<file path="config.mk">
export PLATFORM = ihp-sg13g2
export DESIGN_NAME = serial_subtractor_flat
export DESIGN_NICKNAME = d
export VERILOG_FILES = /design/src/rtl/serial_subtractor_if.sv /design/src/rtl/serial_subtractor.sv /design/src/flat_wrapper.sv
export SDC_FILE = /design/constraint.sdc
export NUM_CORES = 1
export LEC_CHECK = 0
export BUFFER_PORTS_ARGS = -buffer_cell sg13g2_buf_1
export CORE_AREA = 20 20 83 86
export DETAILED_ROUTE_END_ITERATION = 16
export DIE_AREA = 0 0 103 106
export GPL_TIMING_DRIVEN = 0
export PLACE_DENSITY = 0.83
export SYNTH_ARGS = -nofsm -noshare
export SYNTH_HDL_FRONTEND = slang
export SYNTH_SLANG_ARGS = --single-unit
</file>
<file path="constraint.sdc">
create_clock -name clock -period 1.01 [get_ports clock]
set_input_delay 0.202 -clock clock [delete_from_list [all_inputs] [get_ports clock]]
set_output_delay 0.202 -clock clock [all_outputs]
set_load 0.1 [all_outputs]
</file>
<file path="src/rtl/serial_subtractor_if.sv">
// Operand/result bundle for the bit-serial subtractor.
// The master drives the request and operands; the slave (the subtractor) returns status and results.
interface serial_subtractor_if #(
  parameter int unsigned WIDTH = 4
);
  logic             start;
  logic [WIDTH-1:0] input_A;
  logic [WIDTH-1:0] input_B;
  logic             borrow_in;
  logic             busy;
  logic             done;
  logic [WIDTH-1:0] output_D;
  logic             borrow_Out;
  logic             overflow;

  modport master (
    output start, input_A, input_B, borrow_in,
    input  busy, done, output_D, borrow_Out, overflow
  );

  modport slave (
    input  start, input_A, input_B, borrow_in,
    output busy, done, output_D, borrow_Out, overflow
  );
endinterface

</file>
<file path="src/rtl/serial_subtractor.sv">
// Bit-serial subtractor: D = A - B - borrow_in, one bit per clock, LSB first.
// A single full-subtractor cell walks two shift registers; results are held until the next completion.
module serial_subtractor #(
  parameter int unsigned WIDTH = 4
) (
  input  logic                      clock,
  input  logic                      reset,
  serial_subtractor_if.slave        bus
);

  localparam int unsigned CntW = $clog2(WIDTH) + 1;
  localparam logic [CntW-1:0] LastCnt = CntW'(WIDTH - 1);

  localparam logic [0:0] StIdle = 1'b0;
  localparam logic [0:0] StRun  = 1'b1;

  logic [0:0]       state_q, state_d;
  logic [WIDTH-1:0] a_sr_q, a_sr_d;
  logic [WIDTH-1:0] b_sr_q, b_sr_d;
  logic [WIDTH-1:0] res_q, res_d;
  logic             br_q, br_d;
  logic [CntW-1:0]  cnt_q, cnt_d;
  logic             a_msb_q, a_msb_d;
  logic             b_msb_q, b_msb_d;
  logic             busy_q, busy_d;
  logic             done_q, done_d;
  logic [WIDTH-1:0] out_d_q, out_d_d;
  logic             bout_q, bout_d;
  logic             ovf_q, ovf_d;

  // Full-subtractor cell operating on the current LSBs.
  logic             a_bit, b_bit, d_bit, br_next;
  logic [WIDTH-1:0] res_shift;

  always_comb begin
    a_bit     = a_sr_q[0];
    b_bit     = b_sr_q[0];
    d_bit     = a_bit ^ b_bit ^ br_q;
    br_next   = (~a_bit & b_bit) | (~(a_bit ^ b_bit) & br_q);
    res_shift = {d_bit, res_q[WIDTH-1:1]};
  end

  // Next-state: accept in idle, shift one bit per cycle in run, publish results on the last bit.
  always_comb begin
    state_d = state_q;
    a_sr_d  = a_sr_q;
    b_sr_d  = b_sr_q;
    res_d   = res_q;
    br_d    = br_q;
    cnt_d   = cnt_q;
    a_msb_d = a_msb_q;
    b_msb_d = b_msb_q;
    busy_d  = busy_q;
    done_d  = 1'b0;
    out_d_d = out_d_q;
    bout_d  = bout_q;
    ovf_d   = ovf_q;

    unique case (state_q)
      StIdle: begin
        if (bus.start) begin
          state_d = StRun;
          a_sr_d  = bus.input_A;
          b_sr_d  = bus.input_B;
          br_d    = bus.borrow_in;
          cnt_d   = '0;
          a_msb_d = bus.input_A[WIDTH-1];
          b_msb_d = bus.input_B[WIDTH-1];
          busy_d  = 1'b1;
        end
      end
      StRun: begin
        a_sr_d = a_sr_q >> 1;
        b_sr_d = b_sr_q >> 1;
        res_d  = res_shift;
        br_d   = br_next;
        cnt_d  = cnt_q + CntW'(1);
        if (cnt_q == LastCnt) begin
          // d_bit here is the MSB of the difference.
          state_d = StIdle;
          out_d_d = res_shift;
          bout_d  = br_next;
          ovf_d   = (a_msb_q != b_msb_q) & (d_bit != a_msb_q);
          done_d  = 1'b1;
          busy_d  = 1'b0;
        end
      end
      default: state_d = StIdle;
    endcase
  end

  // State registers; reset aborts any operation in flight and clears the outputs.
  always_ff @(posedge clock or posedge reset) begin
    if (reset) begin
      state_q <= StIdle;
      a_sr_q  <= '0;
      b_sr_q  <= '0;
      res_q   <= '0;
      br_q    <= 1'b0;
      cnt_q   <= '0;
      a_msb_q <= 1'b0;
      b_msb_q <= 1'b0;
      busy_q  <= 1'b0;
      done_q  <= 1'b0;
      out_d_q <= '0;
      bout_q  <= 1'b0;
      ovf_q   <= 1'b0;
    end else begin
      state_q <= state_d;
      a_sr_q  <= a_sr_d;
      b_sr_q  <= b_sr_d;
      res_q   <= res_d;
      br_q    <= br_d;
      cnt_q   <= cnt_d;
      a_msb_q <= a_msb_d;
      b_msb_q <= b_msb_d;
      busy_q  <= busy_d;
      done_q  <= done_d;
      out_d_q <= out_d_d;
      bout_q  <= bout_d;
      ovf_q   <= ovf_d;
    end
  end

  assign bus.busy       = busy_q;
  assign bus.done       = done_q;
  assign bus.output_D   = out_d_q;
  assign bus.borrow_Out = bout_q;
  assign bus.overflow   = ovf_q;

endmodule

</file>
<file path="src/flat_wrapper.sv">
// flat-port wrapper written by rule: the top's interface ports become plain ports
module serial_subtractor_flat 
#(
  parameter int unsigned WIDTH = 4
)
  (clock, reset, bus_start, bus_input_A, bus_input_B, bus_borrow_in, bus_busy, bus_done, bus_output_D, bus_borrow_Out, bus_overflow);
  serial_subtractor_if #(.WIDTH(WIDTH)) bus_i ();
  input  logic clock;
  input  logic reset;
  input wire logic [$bits(bus_i.start)-1:0] bus_start;
  input wire logic [$bits(bus_i.input_A)-1:0] bus_input_A;
  input wire logic [$bits(bus_i.input_B)-1:0] bus_input_B;
  input wire logic [$bits(bus_i.borrow_in)-1:0] bus_borrow_in;
  output wire logic [$bits(bus_i.busy)-1:0] bus_busy;
  output wire logic [$bits(bus_i.done)-1:0] bus_done;
  output wire logic [$bits(bus_i.output_D)-1:0] bus_output_D;
  output wire logic [$bits(bus_i.borrow_Out)-1:0] bus_borrow_Out;
  output wire logic [$bits(bus_i.overflow)-1:0] bus_overflow;
  assign bus_i.start = bus_start;
  assign bus_i.input_A = bus_input_A;
  assign bus_i.input_B = bus_input_B;
  assign bus_i.borrow_in = bus_borrow_in;
  assign bus_busy = bus_i.busy;
  assign bus_done = bus_i.done;
  assign bus_output_D = bus_i.output_D;
  assign bus_borrow_Out = bus_i.borrow_Out;
  assign bus_overflow = bus_i.overflow;
  serial_subtractor #(.WIDTH(WIDTH)) u_core (.clock(clock), .reset(reset), .bus(bus_i));
endmodule
</file>
==> results.toml, run 1 <==
[run_status]
status = "complete, no violations"

[run]
max_cap_viol_count = 0

[finish]
design_area_um2 = 2362
final_common_cell = "buf_1"
final_cell_mix = "buf_1, dfrbpq_1, o21ai_1"
final_layout_size_suffix_gt1_share_pct = 8.451
syn2layout_area_growth_pct = 13.81
fin_nets = 154
diodes = 0

[clock_tree]
cts_tree = "built"
htreeDepth = 2
clkLatencyLatePin_ps = 200
cts_num_sinks = 26
clk_pin_slew_ps = 70
cts_hold_buf = 0
cts_root_buf = "buf_2"
cts_buffers = 5
clock_path_buffers = 2

[die]
num_io_pins = 20
initial_core_util_pct = 55.00
fp.dieW_um = 103
core_area_um2 = 3774
die_area_um2 = 10920
tapCellCount = 0
rows = 16
die_h_um = 106

[detailed_routing]
drt_pass1_iterations = 4
wl_metal2_um = 1943
ant_nets = 0
wl_metal3_um = 1482
drc = 0
drt_iter0_drc = 23
post_drt_wl_per_cell_um = 24.26
metal4_length_um = 18
wl_um = 3445
viasPerCell = 5.754
vias = 817

[critical_path]
path_buf_inv = 1
path_delay_family = "buffers and inverters"
cp.arrival_ps = 760
crit_slowest_cell = "buf_1"
worstPathRequired_ps = 810
worstPathMaxFanout = 2
cp-start-kind = "flip-flop"
critPathKind = "flip-flop to primary output"
slowest_delay_ps = 360
critPathCaptureType = "primary output"
crit_chain = "buf_1"

[global_routing]
grt_pass1_vias = 873
overflow = 0
grt_antenna_before_repair = 0
grt_max_degree = 9
grt_pass1_wl_um = 5508
track_usage_pct = 4.691

[timing]
hold_viol_final = 0
setup_violations = 0
clock-skew-final_ps = 9.877
finalSetupTns_ps = 0
rsz0062_at_grt = "false"
period_minus_slack_ps = 964.0
relSlewSlack_pct = 82.92
clock.fmax_mhz = 1037
worstMarginPinSlew_ps = 428.2
drv_fanout = 0
slew_viol_final = 0
fin_crit_sh_pct = 95.45

[placed_design]
placed_cell_area_um2 = 2286
hpwl_um = 2679
gp_congestion = 0.4928
portBuffers = 19

[yosys]
synthesis.nets = 117
syn_area_um2 = 2076
yosysSeqAreaShare_pct = 61.36
ys_types = 16
syn_area_per_cell_um2 = 19.77
yosysWarnings = 1
ys_ff_latch = 26
synthCells = 105

[hold_path]
hold_class = "primary input to flip-flop"

[pwr]
p_leak_nw = 102.9
p_per_area_nw_per_um2 = 1708
ir_drop_mv = 10.13
## cell families after synthesis
logic type                Yosys count  share of synthesized area, %
AOI/OAI and AO/OA                  24                         10.49
xor gates and xnor gates            3                         2.098
buffers and inverters               9                         3.671
DFF                                26                         61.36
muxes                              11                         9.615
and+or+nand+nor                    32                         12.76
## cell type report
cell class | count | area (um^2)
fill | 183 | 1412
sequential | 26 | 1274
multi-input combinational | 70 | 725.8
timing repair buffer | 30 | 230.4
buffer | 5 | 52.62
clock buffer | 5 | 45.36
inverter | 4 | 23.59
clock inverter | 2 | 10.89
## through the flow
stage	util, %	hold WS, ps	power [mW]	cells	worst slack [ps]
floorplan	-	260.5	3.421	105	153.0
CTS	62.12	170.1	4.028	141	26.39
detailed placement	60.58	275.2	3.732	134	3.690
global route	62.60	163.4	4.227	142	1.130
finish	62.60	182.1	4.034	142	45.95
global placement	58.65	267.8	3.641	124	-54.38
## path summary, 6_finish.rpt
kind	to	cells after the start	slack, ps	start
worst max-delay path	bus_borrow_Out	1	50	u_core.bus.borrow_Out
worst min-delay path	u_core.b_sr_q[3]	3	180	bus_input_B[3]
worst max register to register	u_core.bus.overflow	4	80	u_core.a_sr_q[0]
worst min register to register	u_core.b_sr_q[0]	2	300	u_core.b_sr_q[1]
max in group asynchronous	u_core.a_msb_q	4	390	reset
min in group asynchronous	u_core.cnt_q[0]	4	500	reset
## state kept, by name, indices dropped and copies added, names as in the netlist
signal	cells
u_core.cnt_q	3
u_core.b_sr_q	4
u_core.state_q	1
u_core.bus.borrow_Out	1
u_core.a_sr_q	4
u_core.bus.busy	1
u_core.bus.overflow	1
u_core.res_q	3
u_core.bus.done	1
u_core.bus.output_D	4
u_core.b_msb_q	1
u_core.a_msb_q	1
u_core.br_q	1
## cell usage after synthesis, drive strengths merged
cell type	instances	area (um^2)
a21oi	11	99.79
buf	5	52.62
dfrbpq	26	1274
inv	4	23.59
mux2	11	199.6
nand2	11	79.83
nand2b	8	72.58
nand3	1	9.072
nor2	5	39.92
nor2b	7	63.50
o21ai	13	117.9
xnor2	2	29.03
xor2	1	14.52
## report_power, final
group	internal (mW)	switching, mW	total, mW
clock network	0.105	0.198	0.304
logic	0.566	0.954	1.52
registers	2.02	0.193	2.21
total	2.69	1.35	4.03
## timing repair
| action | CTS | global route |
|---|---|---|
| pin swaps | 0 | 1 |
| setup endpoints to repair | 3 | 7 |
| gates resized for setup | 1 | 4 |
| setup buffers | 0 | 1 |
## per-layer routing
| layer | global-route usage [%] | part of all wire, % | vias to the layer above |
|---|---|---|---|
| Metal1 | - | - | 442 |
| Metal2 | 12.46 | 56 | 371 |
| Metal3 | 7.110 | 43 | 4 |
| Metal4 | 0 | 0.52 | 0 |
| Metal5 | 0 | 0 | - |
Note: power is estimated with default switching activity, not from simulation.
==> run 2: changes to the inputs <==
--- a/config.mk
+++ b/config.mk
@@ -5,12 +5,13 @@
 export SDC_FILE = /design/constraint.sdc
 export NUM_CORES = 1
 export LEC_CHECK = 0
+export ABC_AREA = 1
 export BUFFER_PORTS_ARGS = -buffer_cell sg13g2_buf_1
 export CORE_AREA = 20 20 83 86
 export DETAILED_ROUTE_END_ITERATION = 16
 export DIE_AREA = 0 0 103 106
 export GPL_TIMING_DRIVEN = 0
-export PLACE_DENSITY = 0.83
+export PLACE_DENSITY = 0.82
 export SYNTH_ARGS = -nofsm -noshare
 export SYNTH_HDL_FRONTEND = slang
 export SYNTH_SLANG_ARGS = --single-unit
==> run 2 against run 1 <==
  * Core utilization rose by 1.5 points
  * Critical path type is now flip-flop to flip-flop
  * Clock power is 2% higher
  * Final cell count increased by 13%
  * Synthesized cell count up 13%
  * Global-route usage is 0.34 points higher
  * Highest routed layer unchanged
==> results.toml, run 2 <==
[timing]
relSlewSlack_pct = 83.23
hold_viol_final = 0
drv_fanout = 0
setup_violations = 0
worstMarginPinSlew_ps = 420.5
clock-skew-final_ps = 11.97
period_minus_slack_ps = 978.6
setup_ws_ps = 31.36
clock.fmax_mhz = 1022
slew_viol_final = 0
rsz0062_at_grt = "true"
fin_crit_sh_pct = 96.89

[clock_tree]
htreeDepth = 2
cts_buffers = 5
cts_num_sinks = 26
clkLatencyLatePin_ps = 200
clock_path_buffers = 2
cts_tree = "built"
cts_root_buf = "buf_2"
cts_hold_buf = 0
clk_pin_slew_ps = 80

[critical_path]
r2r_end = "u_core.bus.output_D[2]"
critPathKind = "flip-flop to flip-flop"
cp_common_cell = "buf_16"
ff2ff_path_depth = 6
cp-start-kind = "flip-flop"
cp.arrival_ps = 1070
path_delay_family = "buffers and inverters"
r2r_start = "u_core.state_q"
critPathCaptureType = "flip-flop"
path_buf_inv = 3
rrSetupSlack_ps = 30
crit_slowest_cell = "dfrbpq_2"
crit_chain = "buf_16 > nand3_1 > nor2_2 > buf_8 > buf_16 > mux2_1"
slowest_delay_ps = 220
worstPathMaxFanout = 8
worstPathRequired_ps = 1100

[detailed_routing]
ant_nets = 0
post_drt_wl_per_cell_um = 21.71
metal4_length_um = 78
drt_pass1_iterations = 4
wl_um = 3473
drc = 0
viasPerCell = 5.494
drt_iter0_drc = 67
vias = 879
wl_metal3_um = 1475
wl_metal2_um = 1919

[hold_path]
hold_start = "bus_input_B[3]"
min_to = "u_core.b_sr_q[3]"
hold_class = "primary input to flip-flop"
min_path_cells = 3

[yosys]
synth.area.top_cells = "dfrbpq_1, nand2_1, nand3_1"
synth.largest_area_cell = "dfrbpq_1"
synth-main-ff-cell = "dfrbpq_1"
yosys-top-cells-count = "nand2_1, dfrbpq_1, inv_1"
synth_top_cell_area_share_pct = 62.34
yosysWarnings = 1
syn_area_per_cell_um2 = 17.17
synthCells = 119
yosysSeqAreaShare_pct = 62.34
ys_ff_latch = 26
ys_types = 14
yosysMostFrequentCell = "nand2_1"
syn_area_um2 = 2043
synthesis.nets = 131

[finish]
final_layout_size_suffix_gt1_share_pct = 11.25
design_area_um2 = 2420
fin_nets = 172
syn2layout_area_growth_pct = 18.47
diodes = 0
layoutNonFillerInstCount = 160
fin_util_pct = 64.13
final_common_cell = "nand2_1"
final_cell_mix = "nand2_1, buf_1, dfrbpq_1, inv_1, nand3_1"

[pwr]
swShare_pct = 34.22
power.net_switching_mw = 1.343
ir_drop_mv = 8.274
p_clk_share_pct = 7.9
p_per_area_nw_per_um2 = 1622
p_comb_share_pct = 37.3
cellInternalPower_mw = 2.582
p_leak_nw = 96.13
pwr-share-seq_pct = 54.9
fin_total_pwr_mw = 3.925

[die]
tapCellCount = 0
fp.dieW_um = 103
initial_core_util_pct = 54.13
die_area_um2 = 10920
die_h_um = 106
num_io_pins = 20
core_area_um2 = 3774
rows = 16

[placed_design]
placed_cell_area_um2 = 2253
gp_congestion = 0.4875
numPlacedInstances = 148
portBuffers = 19
dp_slack_ps = -311.6
hpwl_um = 2658

[global_routing]
grt_pass1_vias = 955
grt_max_degree = 9
overflow = 0
grt_pass1_wl_um = 5889
track_usage_pct = 5.028
grt_antenna_before_repair = 0

[run_status]
status = "complete, no violations"

[run]
max_cap_viol_count = 0
==> run 2: cell families after synthesis <==
family | share of synthesized area [%]
buf+inv | 6.838
mux | 1.776
compound gates | 6.838
simple gates | 22.20
flops | 62.34
==> run 2: how the worst max path moves through the flow <==
stage / startpoint / cells after the start / slack [ps] / end
after global routing: u_core.state_q / 6 / -20 / u_core.bus.output_D[2]
final: u_core.state_q / 6 / 30 / u_core.bus.output_D[2]
after floorplan: reset / 1 / 150 / u_core.a_msb_q
after CTS: u_core.state_q / 7 / 0.4 / u_core.bus.output_D[2]
after detailed placement: u_core.state_q / 7 / -310 / u_core.bus.output_D[2]
after global placement: reset / 2 / -50 / u_core.b_sr_q[1]
==> run 2: tightest hold or removal path, stage by stage <==
cell,delay (ps)
buf_1,50
nand2_1,50
o21ai_1,40
==> run 2: through the flow <==
step	TNS, ps	hold slack [ps]
floorplan	0	262.5
global placement	-1155	268.0
detailed placement	-2270	292.1
CTS	0	164.5
global route	-18.10	152.8
finish	0	168.8
==> run 2: area by class of cell <==
cell class | instances | area, um^2
fill | 204 | 1354
clock inverter | 2 | 10.89
timing repair buffer | 35 | 337.5
multi-input combinational | 75 | 633.2
inverter | 14 | 78.02
buffer | 3 | 39.92
clock buffer | 5 | 45.36
sequential | 26 | 1276
==> run 2: what timing repair did <==
| action | 4_1_cts | 5_1_grt |
|---|---|---|
| setup buffers | 10 | 1 |
| pin swaps | 3 | 2 |
| setup endpoints to repair | 20 | 14 |
| gates resized for setup | 11 | 4 |
| hold endpoints to repair | 0 | 0 |
| gates cloned | 0 | 0 |
==> run 2: power by group through the flow <==
stage          combinational [mW]  sequential (mW)  clock, mW
6_report                     1.46             2.15      0.310
4_1_cts                      1.45             2.15      0.319
3_5_place_dp                 1.31             2.18          0
2_1_floorplan               0.552             2.64          0
3_3_place_gp                 1.25             2.15          0
5_1_grt                      1.60             2.18      0.354
==> run 2: routing by layer <==
metal | part of all wire, % | vias to the layer above | global-route usage (%)
Metal5 | 0 | - | 0
Metal4 | 2.2 | 0 | 0
Metal3 | 42 | 13 | 7.604
Metal2 | 55 | 389 | 13.38
Metal1 | - | 477 | -
==> run 3: changes to the inputs <==
--- a/config.mk
+++ b/config.mk
@@ -8,9 +8,11 @@
 export ABC_AREA = 1
 export BUFFER_PORTS_ARGS = -buffer_cell sg13g2_buf_1
 export CORE_AREA = 20 20 83 86
+export CTS_BUF_LIST = sg13g2_buf_8
 export DETAILED_ROUTE_END_ITERATION = 16
 export DIE_AREA = 0 0 103 106
 export GPL_TIMING_DRIVEN = 0
+export HOLD_SLACK_MARGIN = 0.1
 export PLACE_DENSITY = 0.82
 export SYNTH_ARGS = -nofsm -noshare
 export SYNTH_HDL_FRONTEND = slang
==> constraint.sdc (replaced) <==
create_clock -name clock -period 1.01 [get_ports clock]
set_input_delay 0.101 -clock clock [delete_from_list [all_inputs] [get_ports clock]]
set_output_delay 0.101 -clock clock [all_outputs]
set_load 0.1 [all_outputs]
==> run 3 against run 2 <==
  * Non-clock buffer count did not move
  * Sequential cell count unchanged
  * Clock skew fell by 9.5 ps
  * Sequential power about the same
  * Worst hold slack lost 28 ps
  * Routed wire length rose by 1.8%
  * Critical path depth unchanged
  * Worst setup slack better by 2.6 ps
  * Core utilization increased by 1.8 points
  * Design area up 2.8%
==> results.toml, run 3 (same netlist as run 2, synthesis figures left out) <==
[critical_path]
ff2ff_path_depth = 6
cp-start-kind = "flip-flop"
worstPathRequired_ps = 1030
slowest_delay_ps = 210
critPathCaptureType = "flip-flop"
path_delay_family = "buffers and inverters"
critPathKind = "flip-flop to flip-flop"
cp.arrival_ps = 1000
cp_common_cell = "buf_16"
path_buf_inv = 3
crit_chain = "buf_16 > nand3_1 > nor2_2 > buf_8 > buf_16 > mux2_1"
worstPathMaxFanout = 8
r2r_end = "u_core.bus.output_D[2]"
r2r_start = "u_core.state_q"
crit_slowest_cell = "dfrbpq_2"
rrSetupSlack_ps = 30

[die]
tapCellCount = 0
initial_core_util_pct = 54.13
num_io_pins = 20
die_h_um = 106
rows = 16
die_area_um2 = 10920
core_area_um2 = 3774
fp.dieW_um = 103

[run_status]
status = "complete, no violations"

[finish]
diodes = 0
regArea_um2 = 1276
final_cell_mix = "nand2_1, buf_1, dfrbpq_1, inv_1, nand3_1"
fin_nets = 172
multi_input_area_um2 = 633.2
layoutNonFillerInstCount = 160
final_common_cell = "nand2_1"
design_area_um2 = 2488
fin_util_pct = 65.91
final_layout_size_suffix_gt1_share_pct = 9.375
syn2layout_area_growth_pct = 21.76
fill_cells = 197

[pwr]
swShare_pct = 32.77
ir_drop_mv = 13.15
power.net_switching_mw = 1.390
p_comb_share_pct = 34.4
p_leak_nw = 94.51
pwr-share-seq_pct = 51.2
p_per_area_nw_per_um2 = 1706
p_clk_share_pct = 14.4
fin_total_pwr_mw = 4.243
cellInternalPower_mw = 2.852

[timing]
fin_crit_sh_pct = 96.64
slew_viol_final = 0
clock-skew-final_ps = 2.435
worstMarginPinSlew_ps = 426.3
setup_ws_ps = 33.93
finalSetupTns_ps = 0
clock.fmax_mhz = 1025
hold_viol_final = 0
relSlewSlack_pct = 83.00
drv_fanout = 0
rsz0062_at_grt = "true"
setup_violations = 0
period_minus_slack_ps = 976.1
holdWs_ps = 140.9

[global_routing]
grt_pass1_wl_um = 5932
grt_pass1_vias = 948
track_usage_pct = 5.028
overflow = 0
grt_max_degree = 9
grt_antenna_before_repair = 0

[clock_tree]
clkLatencyLatePin_ps = 140
clk_pin_slew_ps = 30
cts_num_sinks = 26
cts_root_buf = "buf_8"
htreeDepth = 2
cts_buffers = 5
cts_tree = "built"
clock_path_buffers = 2

[detailed_routing]
drc = 0
drt_pass1_iterations = 4
viasPerCell = 5.681
ant_nets = 0
top_layer = "Metal5"
metal4_length_um = 91
post_drt_wl_per_cell_um = 22.09
wl_metal3_um = 1466
vias = 909
wl_metal2_um = 1959
wl_um = 3535
drt_iter0_drc = 57

[placed_design]
hpwl_um = 2658
placed_cell_area_um2 = 2253
dp_slack_ps = -311.6
gp_congestion = 0.4875
portBuffers = 19
numPlacedInstances = 148

[run]
max_cap_viol_count = 0

[hold_path]
min_to = "u_core.b_msb_q"
min_path_cells = 3
hold_start = "bus_input_B[3]"
hold_class = "primary input to flip-flop"
## run 3: cell types whose count changed in the layout (fill, tap and decap cells not counted)
cell / delta
buf_2: -8
buf_1: +3
buf_8: +5
## run 3: per-layer routing
layer / up-vias / GRT usage [%]
Metal1: 481 / -
Metal2: 406 / 13.52
Metal3: 20 / 7.505
Metal4: 2 / 0
Metal5: - / 0
## run 3: how the worst max path moves through the flow
| stage | start | to | slack (ps) | cells past startpoint |
|---|---|---|---|---|
| global placement | reset | u_core.b_sr_q[1] | 50 | 2 |
| detailed placement | u_core.state_q | u_core.bus.output_D[2] | -310 | 7 |
| floorplan | u_core.state_q | u_core.bus.output_D[2] | 150 | 5 |
| CTS | u_core.state_q | u_core.bus.output_D[2] | 1 | 7 |
| finish | u_core.state_q | u_core.bus.output_D[2] | 30 | 6 |
| global route | u_core.state_q | u_core.bus.output_D[2] | -9 | 6 |
## run 3: repair_timing
action	CTS	global route
hold buffers	0	0
gates resized for setup	11	1
pin swaps	3	2
endpoints found under the setup margin	19	10
gates cloned	0	0
setup buffers	10	1
## run 3: tightest hold or removal path: stages
cell and delay [ps]:
buf_1 50, nand2_1 50, o21ai_1 40
## run 3: power by group through the flow
stage | combinational (mW) | sequential (mW) | clock (mW)
4_1_cts | 1.46 | 2.17 | 0.620
6_report | 1.46 | 2.17 | 0.610
3_5_place_dp | 1.31 | 2.18 | 0
2_1_floorplan | 0.552 | 2.64 | 0
5_1_grt | 1.59 | 2.20 | 0.652
3_3_place_gp | 1.25 | 2.15 | 0
## run 3: cell type report
| class | instances | share of cell area, % |
|---|---|---|
| flip-flops and latches | 26 | 51.28 |
| multi-input cells | 75 | 25.46 |
| repair buffers | 35 | 13.35 |
| clock buffers | 5 | 4.741 |
| inverters | 14 | 3.136 |
| plain buffers | 3 | 1.605 |
| clock inverters | 2 | 0.4376 |
